## src/rtl/spi_status_pkg.sv

```systemverilog
`default_nettype none
// ============================================================================
//  Module      : spi_status_pkg
//  Description : Shared types and constants for the SPI status transmitter.
//  Revision    : 1.0 - initial release
// ============================================================================
package spi_status_pkg;

   typedef enum logic [1:0] {
      ST_IDLE  = 2'd0,
      ST_LOAD  = 2'd1,
      ST_SHIFT = 2'd2
   } state_e;

   localparam logic [3:0] HDR_NIBBLE  = 4'hA;
   localparam logic [7:0] NO_RESULT   = 8'hFF;
   localparam logic [7:0] FILL_BYTE   = 8'h00;
   localparam int         FRAME_BYTES = 3;

   // byte_idx value while the last real byte is on the wire, and the
   // saturated value meaning "whole frame delivered, now sending filler"
   localparam logic [1:0] LAST_BYTE_IDX = 2'(FRAME_BYTES - 1);
   localparam logic [1:0] DONE_IDX      = 2'(FRAME_BYTES);

   // Byte to load once the byte at position idx has been fully shifted out
   function automatic logic [7:0] next_byte(input logic [1:0] idx,
                                            input logic [7:0] b1,
                                            input logic [7:0] b2);
      logic [7:0] nb;
      nb = FILL_BYTE;
      case (idx)
         2'd0:    nb = b1;
         2'd1:    nb = b2;
         default: nb = FILL_BYTE;
      endcase
      return nb;
   endfunction

endpackage
`default_nettype wire

```

## src/rtl/sync_edge.sv

```systemverilog
`default_nettype none
// ============================================================================
//  Module      : sync_edge
//  Description : Multi-flop synchronizer plus history flop producing the
//                synchronized level and single-cycle rise/fall strobes.
//  Revision    : 1.0 - initial release
// ============================================================================
module sync_edge #(
   parameter int   SYNC_STAGES = 2,
   parameter logic RESET_VAL   = 1'b0
) (
   input  logic clk,
   input  logic rst,
   input  logic d_i,
   output logic level_o,
   output logic rise_o,
   output logic fall_o
);

   logic [SYNC_STAGES-1:0] sync_q;
   logic                   hist_q;

   // Synchronizer chain and one-cycle history; reset to the line's idle level
   // so that leaving reset never looks like an edge
   always_ff @(posedge clk or posedge rst) begin
      if (rst) begin
         sync_q <= {SYNC_STAGES{RESET_VAL}};
         hist_q <= RESET_VAL;
      end else begin
         sync_q <= {sync_q[SYNC_STAGES-2:0], d_i};
         hist_q <= sync_q[SYNC_STAGES-1];
      end
   end

   assign level_o = sync_q[SYNC_STAGES-1];
   assign rise_o  =  level_o & ~hist_q;
   assign fall_o  = ~level_o &  hist_q;

endmodule
`default_nettype wire

```

## src/rtl/spi_status_tx.sv

```systemverilog
`default_nettype none
// ============================================================================
//  Module      : spi_status_tx
//  Description : SPI mode-0 slave MISO transmitter. Snapshots status and
//                classification result on chip-select and shifts out a
//                3-byte frame {A,status} / result / xor, then filler.
//  Revision    : 1.0 - initial release
// ============================================================================
module spi_status_tx
   import spi_status_pkg::*;
#(
   parameter int SYNC_STAGES = 2,
   parameter int RESULT_W    = 4
) (
   input  logic                clk,
   input  logic                rst,
   input  logic                sclk_i,
   input  logic                cs_n_i,
   output logic                miso_o,
   output logic                miso_oe_o,
   input  logic [3:0]          status_code_i,
   input  logic                result_ready_i,
   input  logic [RESULT_W-1:0] result_class_i,
   output logic                frame_active_o,
   output logic                tx_done_o,
   output logic                result_ack_o,
   output logic                frame_abort_o
);

   logic w_sclk_level, w_sclk_rise, w_sclk_fall;
   logic w_cs_level, w_cs_rise, w_cs_fall;
   logic w_unused;

   sync_edge #(.SYNC_STAGES(SYNC_STAGES), .RESET_VAL(1'b0)) u_sync_sclk (
      .clk     (clk),
      .rst     (rst),
      .d_i     (sclk_i),
      .level_o (w_sclk_level),
      .rise_o  (w_sclk_rise),
      .fall_o  (w_sclk_fall)
   );

   sync_edge #(.SYNC_STAGES(SYNC_STAGES), .RESET_VAL(1'b1)) u_sync_cs (
      .clk     (clk),
      .rst     (rst),
      .d_i     (cs_n_i),
      .level_o (w_cs_level),
      .rise_o  (w_cs_rise),
      .fall_o  (w_cs_fall)
   );

   // Only the strobes we act on are needed; levels and sclk rise are spare
   assign w_unused = ^{w_sclk_level, w_sclk_rise, w_cs_level};

   state_e     state_q, state_d;
   logic [7:0] shift_q, shift_d;
   logic [2:0] bit_cnt_q, bit_cnt_d;
   logic [1:0] byte_idx_q, byte_idx_d;
   logic [7:0] b1_q, b1_d;
   logic [7:0] b2_q, b2_d;
   logic       ack_pend_q, ack_pend_d;
   logic       miso_q, miso_d;
   logic       oe_q, oe_d;
   logic       active_q, active_d;
   logic       tx_done_q, tx_done_d;
   logic       ack_q, ack_d;
   logic       abort_q, abort_d;

   logic [7:0] w_b0;
   logic [7:0] w_b1;

   assign w_b0 = {HDR_NIBBLE, status_code_i};
   assign w_b1 = result_ready_i ? 8'(result_class_i) : NO_RESULT;

   // State, snapshot and registered-output flops
   always_ff @(posedge clk or posedge rst) begin
      if (rst) begin
         state_q    <= ST_IDLE;
         shift_q    <= 8'h00;
         bit_cnt_q  <= 3'd0;
         byte_idx_q <= 2'd0;
         b1_q       <= 8'h00;
         b2_q       <= 8'h00;
         ack_pend_q <= 1'b0;
         miso_q     <= 1'b0;
         oe_q       <= 1'b0;
         active_q   <= 1'b0;
         tx_done_q  <= 1'b0;
         ack_q      <= 1'b0;
         abort_q    <= 1'b0;
      end else begin
         state_q    <= state_d;
         shift_q    <= shift_d;
         bit_cnt_q  <= bit_cnt_d;
         byte_idx_q <= byte_idx_d;
         b1_q       <= b1_d;
         b2_q       <= b2_d;
         ack_pend_q <= ack_pend_d;
         miso_q     <= miso_d;
         oe_q       <= oe_d;
         active_q   <= active_d;
         tx_done_q  <= tx_done_d;
         ack_q      <= ack_d;
         abort_q    <= abort_d;
      end
   end

   // Next-state logic; outputs are derived from the next state so they flop
   // in the same cycle the state changes
   always_comb begin
      state_d    = state_q;
      shift_d    = shift_q;
      bit_cnt_d  = bit_cnt_q;
      byte_idx_d = byte_idx_q;
      b1_d       = b1_q;
      b2_d       = b2_q;
      ack_pend_d = ack_pend_q;
      tx_done_d  = 1'b0;
      ack_d      = 1'b0;
      abort_d    = 1'b0;

      case (state_q)
         ST_IDLE: begin
            bit_cnt_d  = 3'd0;
            byte_idx_d = 2'd0;
            if (w_cs_fall) begin
               state_d = ST_LOAD;
            end
         end

         ST_LOAD: begin
            if (w_cs_rise) begin
               state_d = ST_IDLE;
               abort_d = 1'b1;
            end else begin
               b1_d       = w_b1;
               b2_d       = w_b0 ^ w_b1;
               ack_pend_d = result_ready_i;
               shift_d    = w_b0;
               bit_cnt_d  = 3'd0;
               byte_idx_d = 2'd0;
               state_d    = ST_SHIFT;
            end
         end

         ST_SHIFT: begin
            // Chip-select release takes priority over a coincident sclk edge
            if (w_cs_rise) begin
               state_d = ST_IDLE;
               abort_d = (byte_idx_q != DONE_IDX);
            end else if (w_sclk_fall) begin
               if (bit_cnt_q == 3'd7) begin
                  shift_d    = next_byte(byte_idx_q, b1_q, b2_q);
                  bit_cnt_d  = 3'd0;
                  byte_idx_d = (byte_idx_q == DONE_IDX) ? DONE_IDX
                                                        : byte_idx_q + 2'd1;
                  if (byte_idx_q == LAST_BYTE_IDX) begin
                     tx_done_d = 1'b1;
                     ack_d     = ack_pend_q;
                  end
               end else begin
                  shift_d   = {shift_q[6:0], 1'b0};
                  bit_cnt_d = bit_cnt_q + 3'd1;
               end
            end
         end

         default: begin
            state_d = ST_IDLE;
         end
      endcase

      miso_d   = (state_d == ST_SHIFT) ? shift_d[7] : 1'b0;
      oe_d     = (state_d == ST_SHIFT);
      active_d = (state_d != ST_IDLE);
   end

   assign miso_o         = miso_q;
   assign miso_oe_o      = oe_q;
   assign frame_active_o = active_q;
   assign tx_done_o      = tx_done_q;
   assign result_ack_o   = ack_q;
   assign frame_abort_o  = abort_q;

endmodule
`default_nettype wire

```

## config.mk

```make
export PLATFORM = ihp-sg13g2
export DESIGN_NAME = spi_status_tx
export DESIGN_NICKNAME = d
export VERILOG_FILES = /design/src/rtl/spi_status_pkg.sv /design/src/rtl/sync_edge.sv /design/src/rtl/spi_status_tx.sv
export SDC_FILE = /design/constraint.sdc
export NUM_CORES = 1
export LEC_CHECK = 0
export BUFFER_PORTS_ARGS = -buffer_cell sg13g2_buf_4
export CAP_MARGIN = 5
export CORE_UTILIZATION = 52
export CTS_BUF_LIST = sg13g2_buf_8 sg13g2_buf_16
export CTS_CLUSTER_DIAMETER = 60
export DETAILED_ROUTE_END_ITERATION = 12
export PLACE_DENSITY = 0.74
export SLEW_MARGIN = 10
export SYNTH_ARGS = -nofsm -noshare
export SYNTH_HDL_FRONTEND = slang
export SYNTH_HIERARCHICAL = 1
export SYNTH_SLANG_ARGS = --single-unit
```

## constraint.sdc

```tcl
create_clock -name clk -period 0.9 [get_ports clk]
set_input_delay 0.045 -clock clk [delete_from_list [all_inputs] [get_ports clk]]
set_output_delay 0.045 -clock clk [all_outputs]
set_load 0.05 [all_outputs]
```

==> metrics.txt, run 1 <==
# TYPE chip_impl_metric gauge
chip_impl_info{name="outcome",value="complete, but fails checks"} 1
chip_impl_info{name="failed_checks",value="negative setup slack"} 1
chip_impl_metric{name="drc",unit=""} 0
chip_impl_info{name="top_layer_used",value="Metal5"} 1
chip_impl_metric{name="antenna_left",unit=""} 0
chip_impl_info{name="worstSetupPathType",value="reg -> reg"} 1
chip_impl_metric{name="cts.htree.levels",unit=""} 3
chip_impl_metric{name="grt_start_max_net_pins",unit=""} 9
chip_impl_metric{name="avgRoutedWirePerCell",unit="um"} 23.0
chip_impl_metric{name="syn-num-nets",unit=""} 181
chip_impl_metric{name="tapCellCount",unit=""} 0
chip_impl_metric{name="post_layout_nonfiller_instances",unit=""} 238
chip_impl_metric{name="boundaryPins",unit=""} 19
chip_impl_metric{name="final_hold_viol_count",unit=""} 0
chip_impl_metric{name="synth_area_per_cell",unit="sq um"} 18.8
chip_impl_info{name="worstSetupEndpointType",value="flop"} 1
chip_impl_metric{name="leakage",unit="nW"} 145
chip_impl_metric{name="ys.warnings.count",unit=""} 5
chip_impl_metric{name="syn2layout_area_growth",unit="%"} 30.5
chip_impl_metric{name="die_w",unit="um"} 113
chip_impl_info{name="cpLargestDelayFamily",value="simple AND/OR/NAND/NOR gates"} 1
chip_impl_metric{name="max_fanout_violation_count",unit=""} 0
chip_impl_info{name="cpMostUsedCell",value="nor2b_2"} 1
chip_impl_metric{name="grt_use_total",unit="%"} 6.44
chip_impl_metric{name="drive_above_1_share",unit="%"} 32.4
chip_impl_metric{name="slew-limit-headroom",unit="%"} 91.0
chip_impl_metric{name="max-cap-violations",unit=""} 0
chip_impl_metric{name="worst_path_buffer_plus_inverter_count",unit=""} 1
chip_impl_metric{name="cts.reportedPaths.clkPinSlew",unit="ns"} 0.03
chip_impl_metric{name="finalWirelength",unit="um"} 5480
chip_impl_metric{name="post_drt_via_cell_ratio",unit=""} 5.92
chip_impl_metric{name="clk_latency",unit="ns"} 0.17
chip_impl_metric{name="synth_cells",unit=""} 168
chip_impl_metric{name="finalMaxSlewViolations",unit=""} 0
chip_impl_metric{name="dr_wl_metal3",unit="um"} 2140
chip_impl_metric{name="worst_pin_slew",unit="ns"} 0.226
chip_impl_metric{name="timing.clock.skew",unit="ns"} 0.00312
chip_impl_metric{name="design.core.area",unit="sq um"} 5840
chip_impl_metric{name="worst-endpoint-required",unit="ns"} 0.95
chip_impl_metric{name="cp_slowest_stage_delay",unit="ns"} 0.17
chip_impl_metric{name="number_of_antenna_diodes",unit=""} 0
chip_impl_metric{name="finish.instance_area",unit="sq um"} 4120
chip_impl_metric{name="final_core_util",unit="%"} 70.5
chip_impl_metric{name="setup_viol",unit=""} 17
chip_impl_metric{name="dp_cells",unit=""} 210
chip_impl_info{name="crit_chain",value="nor2b_2, nor2b_2, nand2_2, buf_8, nor4_2, and2_1"} 1
chip_impl_info{name="grt_setup_unrepaired",value="yes"} 1
chip_impl_info{name="hold_class",value="in -> reg"} 1
chip_impl_metric{name="initial_core_utilization",unit="%"} 54.0
chip_impl_metric{name="power_density",unit="nW/um^2"} 1180
chip_impl_metric{name="critPathMaxFanout",unit=""} 7
chip_impl_metric{name="port-buffer-count",unit=""} 18
chip_impl_metric{name="number_of_detailed_routing_iterations_run_before_antenna_repair",unit=""} 4
chip_impl_metric{name="nFillCells",unit=""} 253
chip_impl_metric{name="antenna_violations_before_repair",unit=""} 0
chip_impl_metric{name="fin_setup_tns",unit="ns"} -0.493
chip_impl_metric{name="metal4_routed_wirelength",unit="um"} 244
chip_impl_metric{name="timing.critical_path.arrival",unit="ns"} 1.01
chip_impl_metric{name="fin_nets",unit=""} 246
chip_impl_metric{name="drtIter0Drc",unit=""} 57
chip_impl_info{name="root_buffer_cell",value="buf_8"} 1
chip_impl_metric{name="cts-buffers-inserted",unit=""} 9
chip_impl_metric{name="routed-via-count",unit=""} 1408
chip_impl_metric{name="synthesis.area",unit="sq um"} 3160
chip_impl_info{name="setup.worst_path.start_class",value="flop"} 1
chip_impl_metric{name="die_height",unit="um"} 113
chip_impl_metric{name="ctsLongestPathBuffers",unit=""} 2
chip_impl_metric{name="dieArea",unit="sq um"} 12800
chip_impl_info{name="critical_path.slowest_cell",value="dfrbpq_1"} 1
chip_impl_info{name="tritoncts",value="built"} 1
chip_impl_metric{name="cts_num_sinks",unit=""} 36
chip_impl_metric{name="place.detailed.hpwl",unit="um"} 3990
chip_impl_metric{name="gp_congestion",unit=""} 0.456
chip_impl_metric{name="wire_length_of_the_first_global_routing_pass",unit="um"} 8830
chip_impl_metric{name="place_area",unit="sq um"} 3560
chip_impl_metric{name="grt-ovfl-total",unit=""} 0
chip_impl_metric{name="ratio_of_final_minimum_period_to_clock_period",unit="%"} 107
chip_impl_metric{name="multi_input_area",unit="sq um"} 1240
chip_impl_metric{name="register_area",unit="sq um"} 1770
chip_impl_metric{name="drt-metal2-wl",unit="um"} 3080
chip_impl_metric{name="via_count_of_the_first_global_routing_pass",unit=""} 1414
chip_impl_metric{name="achievable-frequency",unit="GHz"} 1.04
chip_impl_metric{name="fin_hold_ws",unit="ns"} 0.0485
chip_impl_metric{name="std_cell_rows",unit=""} 20
chip_impl_metric{name="worst_slack",unit="ns"} -0.0633
chip_impl_metric{name="vdd_drop_max",unit="V"} 0.0139
chip_impl_metric{name="crit_path_time_final",unit="ns"} 0.963
-- flip-flops by register name, indices dropped and copies added (netlist names) --
name	flops
b2_q	5
u_sync_cs/hist_q	1
miso_oe_o	1
shift_q	8
u_sync_sclk/hist_q	1
b1_q	5
miso_o	1
bit_cnt_q	3
byte_idx_q	2
frame_abort_o	1
result_ack_o	1
state_q	1
u_sync_sclk/sync_q	2
frame_active_o	1
tx_done_o	1
u_sync_cs/sync_q	2
-- metrics by stage --
step,worst slack (ns),power [mW]
3_5_place_dp,-0.0836,3.56
5_1_grt,-0.124,5.06
4_1_cts,-0.0409,4.82
3_3_place_gp,-0.0226,3.52
2_1_floorplan,-0.0588,3.34
6_report,-0.0633,4.85
-- final cells by class --
class	count	area share, %
inverters	15	1.98
repair buffers	62	19.1
clock inverters	7	0.925
flip-flops and latches	36	42.8
clock buffers	9	5.15
multi-input cells	109	30.0
-- timing repair --
item | 4_1_cts | 5_1_grt
endpoints found under the setup margin | 22 | 25
setup buffers | 5 | 5
hold buffers | 2 | 0
hold endpoints to repair | 2 | 0
gates cloned | 0 | 0
pin swaps | 2 | 16
resized for setup | 13 | 17
-- cell usage in the layout, fill, tap and decap left out, types with 4 or more instances in the layout --
| cell type | n |
|---|---|
| buf_1 | 22 |
| a221oi_1 | 4 |
| nor2b_2 | 7 |
| buf_4 | 18 |
| dfrbpq_1 | 35 |
| a21o_1 | 4 |
| nand3_1 | 5 |
| buf_2 | 11 |
| buf_8 | 17 |
| nand2b_1 | 8 |
| o21ai_1 | 17 |
| nor2b_1 | 4 |
| inv_1 | 22 |
| nor2_1 | 8 |
| nor2_2 | 4 |
| xnor2_1 | 4 |
| nand2_2 | 6 |
| a22oi_1 | 5 |
| a21oi_1 | 8 |
| mux2_2 | 5 |
| mux2_1 | 5 |
-- where the power goes --
group          internal, mW  switching [mW]
logic                 0.443           0.397
clock network         0.756           0.445
registers              2.66           0.151
-- final timing paths --
kind                                                 startpoint                               to  slack (ns)  cells past startpoint
worst max-delay path               u_sync_sclk/hist_q$_DFF_PP0_           result_ack_o$_DFF_PP0_       -0.06                      6
max in group asynchronous                                   rst              b1_q[3]$_DFFE_PP0P_        0.36                      3
min in group asynchronous                                   rst  u_sync_sclk/sync_q[0]$_DFF_PP0_        0.12                      2
worst min-delay path                             result_ready_i              b1_q[6]$_DFFE_PP0P_        0.05                      2
worst min register to register  u_sync_sclk/sync_q[0]$_DFF_PP0_  u_sync_sclk/sync_q[1]$_DFF_PP0_        0.20                      0
worst max register to register     u_sync_sclk/hist_q$_DFF_PP0_           result_ack_o$_DFF_PP0_       -0.06                      6
-- metal layers --
metal,track usage [%],up-vias
Metal5,0,-
Metal2,16.9,615
Metal1,-,736
Metal3,9.61,55
Metal4,0.152,2
Note: power is estimated with default switching activity, not from simulation.
==> inputs of run 2 (changes only) <==
--- a/config.mk
+++ b/config.mk
@@ -5,13 +5,14 @@
 export SDC_FILE = /design/constraint.sdc
 export NUM_CORES = 1
 export LEC_CHECK = 0
+export ABC_AREA = 1
 export BUFFER_PORTS_ARGS = -buffer_cell sg13g2_buf_4
 export CAP_MARGIN = 5
-export CORE_UTILIZATION = 52
+export CORE_UTILIZATION = 51
 export CTS_BUF_LIST = sg13g2_buf_8 sg13g2_buf_16
 export CTS_CLUSTER_DIAMETER = 60
 export DETAILED_ROUTE_END_ITERATION = 12
-export PLACE_DENSITY = 0.74
+export PLACE_DENSITY = 0.73
 export SLEW_MARGIN = 10
 export SYNTH_ARGS = -nofsm -noshare
 export SYNTH_HDL_FRONTEND = slang
==> run 2 against run 1 <==
  * The run still ends with negative setup slack unresolved
  * Sequential power is essentially flat
  * Routed wire length grew 4.3%
  * Hold slack lost 0.0068 ns
==> metrics.txt, run 2 <==
# TYPE chip_impl_metric gauge
chip_impl_info{name="outcome",value="complete, but fails checks"} 1
chip_impl_info{name="failed_checks",value="negative setup slack"} 1
chip_impl_metric{name="finish.instance_area",unit="sq um"} 4120
chip_impl_metric{name="nFillCells",unit=""} 212
chip_impl_metric{name="syn-num-nets",unit=""} 191
chip_impl_metric{name="drive_above_1_share",unit="%"} 31.9
chip_impl_metric{name="grt_start_max_net_pins",unit=""} 9
chip_impl_info{name="setup.worst_path.start_class",value="flop"} 1
chip_impl_metric{name="critPathMaxFanout",unit=""} 3
chip_impl_metric{name="cts_num_sinks",unit=""} 36
chip_impl_metric{name="drc",unit=""} 0
chip_impl_metric{name="synth_area_per_cell",unit="sq um"} 16.7
chip_impl_metric{name="antenna_left",unit=""} 0
chip_impl_info{name="hp-start",value="status_code_i[1]"} 1
chip_impl_metric{name="drtIter0Drc",unit=""} 143
chip_impl_metric{name="synth_cells",unit=""} 178
chip_impl_info{name="worstSetupPathType",value="reg -> reg"} 1
chip_impl_metric{name="timing.clock.skew",unit="ns"} 0.00289
chip_impl_info{name="crit_chain",value="inv_4, buf_1, nand2b_1, o21ai_1, buf_2, buf_2, a21oi_2, a21oi_2"} 1
chip_impl_info{name="critical_path.startpoint",value="miso_oe_o$_DFF_PP0_"} 1
chip_impl_metric{name="cts.reportedPaths.clkPinSlew",unit="ns"} 0.03
chip_impl_metric{name="crit_path_time_final",unit="ns"} 0.951
chip_impl_metric{name="worst_slack",unit="ns"} -0.0513
chip_impl_metric{name="initial_core_utilization",unit="%"} 54.7
chip_impl_metric{name="grt-ovfl-total",unit=""} 0
chip_impl_info{name="hold_class",value="in -> reg"} 1
chip_impl_metric{name="wire_length_of_the_first_global_routing_pass",unit="um"} 8410
chip_impl_metric{name="design.core.area",unit="sq um"} 5450
chip_impl_metric{name="number_of_detailed_routing_iterations_run_before_antenna_repair",unit=""} 4
chip_impl_info{name="ff_to_ff_start",value="miso_oe_o$_DFF_PP0_"} 1
chip_impl_metric{name="port-buffer-count",unit=""} 18
chip_impl_metric{name="worst_pin_slew",unit="ns"} 0.255
chip_impl_metric{name="avgRoutedWirePerCell",unit="um"} 21.7
chip_impl_metric{name="std_cell_rows",unit=""} 19
chip_impl_metric{name="syn2layout_area_growth",unit="%"} 38.2
chip_impl_metric{name="grt_use_total",unit="%"} 6.24
chip_impl_info{name="root_buffer_cell",value="buf_8"} 1
chip_impl_metric{name="vdd_drop_max",unit="V"} 0.00821
chip_impl_info{name="top_register",value="shift_q"} 1
chip_impl_metric{name="fin_nets",unit=""} 271
chip_impl_metric{name="power_density",unit="nW/um^2"} 1210
chip_impl_metric{name="placement_setup_slack",unit="ns"} -0.0332
chip_impl_metric{name="p_total",unit="mW"} 4.96
chip_impl_metric{name="cts.htree.levels",unit=""} 3
chip_impl_info{name="layout_common_cells",value="35 x buf_1, 32 x dfrbpq_1, 28 x inv_1"} 1
chip_impl_metric{name="antenna_violations_before_repair",unit=""} 0
chip_impl_metric{name="max-cap-violations",unit=""} 0
chip_impl_info{name="grt_setup_unrepaired",value="yes"} 1
chip_impl_metric{name="place.detailed.hpwl",unit="um"} 3650
chip_impl_metric{name="die_w",unit="um"} 111
chip_impl_metric{name="finalMaxSlewViolations",unit=""} 0
chip_impl_metric{name="place_area",unit="sq um"} 3460
chip_impl_metric{name="ctsLongestPathBuffers",unit=""} 2
chip_impl_metric{name="boundaryPins",unit=""} 19
chip_impl_info{name="worstSetupEndpointType",value="flop"} 1
chip_impl_info{name="tritoncts",value="built"} 1
chip_impl_metric{name="cts-buffers-inserted",unit=""} 9
chip_impl_metric{name="via_count_of_the_first_global_routing_pass",unit=""} 1408
chip_impl_metric{name="timing.critical_path.arrival",unit="ns"} 0.99
chip_impl_metric{name="finalWirelength",unit="um"} 5720
chip_impl_metric{name="tapCellCount",unit=""} 0
chip_impl_metric{name="setup_viol",unit=""} 15
chip_impl_info{name="reg_top3",value="shift_q: 8 flops, b1_q: 5 flops, b2_q: 5 flops"} 1
chip_impl_metric{name="leakage",unit="nW"} 122
chip_impl_metric{name="ys.warnings.count",unit=""} 5
chip_impl_metric{name="max_fanout_violation_count",unit=""} 0
chip_impl_metric{name="gp_congestion",unit=""} 0.485
chip_impl_metric{name="final_hold_viol_count",unit=""} 0
chip_impl_metric{name="die_height",unit="um"} 111
chip_impl_metric{name="clk_latency",unit="ns"} 0.17
chip_impl_metric{name="worst-endpoint-required",unit="ns"} 0.94
chip_impl_info{name="critical_path.slowest_cell",value="dfrbpq_2"} 1
chip_impl_metric{name="cp_slowest_stage_delay",unit="ns"} 0.19
chip_impl_info{name="mostFrequentLayoutCell",value="buf_1"} 1
chip_impl_metric{name="synthesis.area",unit="sq um"} 2980
chip_impl_metric{name="slew-limit-headroom",unit="%"} 89.8
chip_impl_metric{name="post_drt_via_cell_ratio",unit=""} 5.60
chip_impl_metric{name="largest_register_ffs",unit=""} 8
chip_impl_metric{name="fin_hold_ws",unit="ns"} 0.0417
chip_impl_metric{name="ratio_of_final_minimum_period_to_clock_period",unit="%"} 106
chip_impl_metric{name="achievable-frequency",unit="GHz"} 1.05
chip_impl_metric{name="dieArea",unit="sq um"} 12400
chip_impl_metric{name="routed-via-count",unit=""} 1474
chip_impl_metric{name="number_of_antenna_diodes",unit=""} 0
-- run 2: worst max-delay path: cells and delay by family (launching register included) --
family / cells / cell delay [ns]
AOI/OAI and AO/OA: 3 / 0.22
and+or+nand+nor: 1 / 0.09
DFF: 1 / 0.19
buffers and inverters: 4 / 0.32
-- run 2: cell type report --
class / count / area, sq um / share of cell area [%]
multi-input combinational: 110 / 1070 / 26.1
sequential: 36 / 1770 / 43.0
timing repair buffer: 72 / 816 / 19.8
inverter: 29 / 205 / 4.98
clock inverter: 7 / 38.1 / 0.926
clock buffer: 9 / 212 / 5.16
-- run 2: through the flow --
stage	setup TNS, ns	std cells	utilization [%]
floorplan	-0.312	178	-
global placement	-0.0139	225	63.5
detailed placement	-0.195	225	63.5
CTS	-0.103	248	70.1
global route	-1.32	263	75.5
finish	-0.320	263	75.5
-- run 2: worst paths after layout --
check                                                   to  slack [ns]  cells after the start
min                                    b2_q[1]$_DFFE_PP0P_        0.04                      2
max                               bit_cnt_q[1]$_DFFE_PP0P_       -0.05                      8
min reg2reg                u_sync_sclk/sync_q[1]$_DFF_PP0_        0.19                      0
min in group asynchronous  u_sync_sclk/sync_q[1]$_DFF_PP0_        0.13                      2
max in group asynchronous        byte_idx_q[0]$_DFFE_PP0P_        0.42                      3
max reg2reg                       bit_cnt_q[1]$_DFFE_PP0P_       -0.05                      8
-- run 2: what timing repair did --
| action | in CTS | in global routing |
|---|---|---|
| pin swaps | 5 | 12 |
| hold endpoints to repair | 2 | 0 |
| endpoints found under the setup margin | 18 | 24 |
| resized for setup | 10 | 33 |
| hold buffers | 2 | 0 |
| setup buffers | 5 | 15 |
-- run 2: routing by layer --
metal,vias up,GRT usage (%),routed length (um)
Metal1,761,-,-
Metal2,667,16.2,3070
Metal3,46,9.23,2360
Metal4,0,0.506,289
Metal5,-,0,0
-- run 2: power by group --
group	total [mW]	switching [mW]	internal [mW]
sequential	2.84	0.138	2.70
combinational	0.913	0.508	0.405
clock	1.21	0.454	0.757
==> inputs of run 3 (changes only) <==
--- a/config.mk
+++ b/config.mk
@@ -12,7 +12,7 @@
 export CTS_BUF_LIST = sg13g2_buf_8 sg13g2_buf_16
 export CTS_CLUSTER_DIAMETER = 60
 export DETAILED_ROUTE_END_ITERATION = 12
-export PLACE_DENSITY = 0.73
+export PLACE_DENSITY = 0.84
 export SLEW_MARGIN = 10
 export SYNTH_ARGS = -nofsm -noshare
 export SYNTH_HDL_FRONTEND = slang
==> constraint.sdc (replaced) <==
create_clock -name clk -period 0.9 [get_ports clk]
set_input_delay 0.135 -clock clk [delete_from_list [all_inputs] [get_ports clk]]
set_output_delay 0.135 -clock clk [all_outputs]
set_load 0.05 [all_outputs]
==> run 3 against run 2 <==
  * The run still ends with negative setup slack unresolved
  * Critical endpoint is now byte_idx_q[0]$_DFFE_PP0P_
  * Sequential share of layout area down 0.54 points
  * Critical path type unchanged
  * Via count down 4.0%
  * Count of clock-buffer cells in the layout unchanged
  * Fmax decreased by 2.8%
  * Die area unchanged
  * Hold slack better by 0.016 ns
==> metrics.txt, run 3 (synthesis gave the netlist of run 2 again) <==
# TYPE chip_impl_metric gauge
chip_impl_info{name="mostFrequentLayoutCell",value="dfrbpq_1"} 1
chip_impl_metric{name="antenna_left",unit=""} 0
chip_impl_info{name="cpLargestDelayFamily",value="compound AO/OA/AOI/OAI gates"} 1
chip_impl_metric{name="slew-limit-headroom",unit="%"} 90.1
chip_impl_metric{name="cts_hold_repair.buffers",unit=""} 0
chip_impl_metric{name="ratio_of_final_minimum_period_to_clock_period",unit="%"} 109
chip_impl_metric{name="cts-buffers-inserted",unit=""} 9
chip_impl_metric{name="setup_viol",unit=""} 15
chip_impl_metric{name="die_w",unit="um"} 111
chip_impl_metric{name="gp_congestion",unit=""} 0.473
chip_impl_metric{name="max-cap-violations",unit=""} 0
chip_impl_metric{name="fin_nets",unit=""} 270
chip_impl_info{name="worstSetupPathType",value="reg -> reg"} 1
chip_impl_metric{name="antenna_violations_before_repair",unit=""} 0
chip_impl_metric{name="syn2layout_area_growth",unit="%"} 40.1
chip_impl_metric{name="drive_above_1_share",unit="%"} 35.9
chip_impl_metric{name="worst_slack",unit="ns"} -0.0791
chip_impl_metric{name="p_total",unit="mW"} 4.96
chip_impl_metric{name="grt_start_max_net_pins",unit=""} 9
chip_impl_metric{name="wire_length_of_the_first_global_routing_pass",unit="um"} 8390
chip_impl_metric{name="design.core.area",unit="sq um"} 5450
chip_impl_info{name="failed_checks",value="negative setup slack"} 1
chip_impl_metric{name="clk_latency",unit="ns"} 0.17
chip_impl_metric{name="largest_register_ffs",unit=""} 8
chip_impl_info{name="worstSetupEndpointType",value="flop"} 1
chip_impl_metric{name="crit_path_time_final",unit="ns"} 0.979
chip_impl_metric{name="drc",unit=""} 0
chip_impl_metric{name="drtIter0Drc",unit=""} 64
chip_impl_metric{name="routed-via-count",unit=""} 1415
chip_impl_metric{name="final_hold_viol_count",unit=""} 0
chip_impl_info{name="reg_top3",value="shift_q: 8 flops, b1_q: 5 flops, b2_q: 5 flops"} 1
chip_impl_metric{name="ctsLongestPathBuffers",unit=""} 2
chip_impl_info{name="critical_path.slowest_cell",value="dfrbpq_1"} 1
chip_impl_metric{name="critPathMaxFanout",unit=""} 5
chip_impl_metric{name="cp_slowest_stage_delay",unit="ns"} 0.18
chip_impl_info{name="outcome",value="complete, but fails checks"} 1
chip_impl_metric{name="timing.critical_path.arrival",unit="ns"} 1.02
chip_impl_metric{name="final_core_util",unit="%"} 76.6
chip_impl_metric{name="boundaryPins",unit=""} 19
chip_impl_metric{name="die_height",unit="um"} 111
chip_impl_metric{name="place_area",unit="sq um"} 3550
chip_impl_metric{name="number_of_detailed_routing_iterations_run_before_antenna_repair",unit=""} 4
chip_impl_metric{name="tapCellCount",unit=""} 0
chip_impl_info{name="crit_chain",value="inv_2, nor2_2, a21oi_2, o21ai_1, buf_2, o21ai_1, buf_4, o21ai_1"} 1
chip_impl_metric{name="avgRoutedWirePerCell",unit="um"} 21.9
chip_impl_metric{name="worst_pin_slew",unit="ns"} 0.249
chip_impl_metric{name="cts.reportedPaths.clkPinSlew",unit="ns"} 0.03
chip_impl_metric{name="power_density",unit="nW/um^2"} 1190
chip_impl_metric{name="cts.htree.levels",unit=""} 3
chip_impl_metric{name="fin_hold_ws",unit="ns"} 0.0576
chip_impl_metric{name="post_drt_via_cell_ratio",unit=""} 5.46
chip_impl_metric{name="worst-endpoint-required",unit="ns"} 0.94
chip_impl_metric{name="fin_setup_tns",unit="ns"} -0.418
chip_impl_info{name="root_buffer_cell",value="buf_8"} 1
chip_impl_metric{name="finish.instance_area",unit="sq um"} 4170
chip_impl_metric{name="via_count_of_the_first_global_routing_pass",unit=""} 1417
chip_impl_metric{name="number_of_antenna_diodes",unit=""} 0
chip_impl_metric{name="initial_core_utilization",unit="%"} 54.7
chip_impl_metric{name="grt-ovfl-total",unit=""} 0
chip_impl_metric{name="port-buffer-count",unit=""} 18
chip_impl_metric{name="finalWirelength",unit="um"} 5660
chip_impl_metric{name="achievable-frequency",unit="GHz"} 1.02
chip_impl_info{name="setup.worst_path.start_class",value="flop"} 1
chip_impl_metric{name="timing.clock.skew",unit="ns"} 0.00267
chip_impl_metric{name="max_fanout_violation_count",unit=""} 0
chip_impl_metric{name="worst_path_buffer_plus_inverter_count",unit=""} 3
chip_impl_metric{name="cts_num_sinks",unit=""} 36
chip_impl_metric{name="grt_use_total",unit="%"} 6.35
chip_impl_metric{name="dieArea",unit="sq um"} 12400
chip_impl_info{name="grt_setup_unrepaired",value="yes"} 1
chip_impl_info{name="layout_common_cells",value="31 x dfrbpq_1, 28 x buf_1, 25 x inv_1"} 1
chip_impl_info{name="cpMostUsedCell",value="o21ai_1"} 1
chip_impl_metric{name="std_cell_rows",unit=""} 19
chip_impl_metric{name="vdd_drop_max",unit="V"} 0.0113
chip_impl_metric{name="leakage",unit="nW"} 121
chip_impl_metric{name="place.detailed.hpwl",unit="um"} 3630
chip_impl_info{name="top_register",value="shift_q"} 1
chip_impl_info{name="tritoncts",value="built"} 1
chip_impl_metric{name="finalMaxSlewViolations",unit=""} 0
chip_impl_info{name="hold_class",value="in -> reg"} 1
-- run 3: changes by cell type in the layout (fill, tap and decap cells not counted), moves of 3 or more --
cell | before | now
buf_1 | 35 | 28
buf_4 | 19 | 22
buf_8 | 14 | 21
inv_1 | 28 | 25
-- run 3: repair_timing --
action / in CTS / in global routing
gates resized for setup: 14 / 34
setup buffers: 5 / 12
setup endpoints to repair: 11 / 20
pin swaps: 10 / 13
cloned: 0 / 0
hold endpoints to repair: 0 / 0
-- run 3: worst paths after layout --
check	slack (ns)	end	start	cells past startpoint
setup reg to reg	-0.08	byte_idx_q[0]$_DFFE_PP0P_	u_sync_sclk/hist_q$_DFF_PP0_	8
setup / recovery	-0.08	byte_idx_q[0]$_DFFE_PP0P_	u_sync_sclk/hist_q$_DFF_PP0_	8
max in group asynchronous	0.35	byte_idx_q[1]$_DFFE_PP0P_	rst	3
hold reg to reg	0.20	u_sync_sclk/sync_q[1]$_DFF_PP0_	u_sync_sclk/sync_q[0]$_DFF_PP0_	0
hold / removal	0.06	u_sync_sclk/sync_q[0]$_DFF_PP0_	sclk_i	1
min in group asynchronous	0.22	u_sync_sclk/hist_q$_DFF_PP0_	rst	2
-- run 3: power breakdown --
part / switching [mW] / internal [mW]
Sequential: 0.133 / 2.70
Combinational: 0.526 / 0.431
Clock: 0.428 / 0.746
Total: 1.09 / 3.88
-- run 3: final cells by class --
class,instances,area [sq um]
inverter,29,201
timing repair buffer,71,887
clock inverter,4,21.8
multi-input combinational,110,1080
clock buffer,9,212
fill,210,1280
sequential,36,1770
-- run 3: worst reg2reg max path: stages (launching register included) --
cell and delay, ns:
dfrbpq_1 0.18, inv_2 0.03, nor2_2 0.09, a21oi_2 0.08, o21ai_1 0.10, buf_2 0.13
o21ai_1 0.07, buf_4 0.10, o21ai_1 0.08
-- run 3: routing by layer --
metal	wire length (um)	global-route usage [%]
Metal3	2280	9.81
Metal4	276	0
Metal5	0	0
Metal2	3100	16.4
-- run 3: per-stage QoR --
stage / cells / setup WS, ns
2_1_floorplan: 178 / -0.0400
3_3_place_gp: 230 / -0.0507
3_5_place_dp: 230 / -0.0636
4_1_cts: 248 / -0.0366
5_1_grt: 259 / -0.129
6_report: 259 / -0.0791
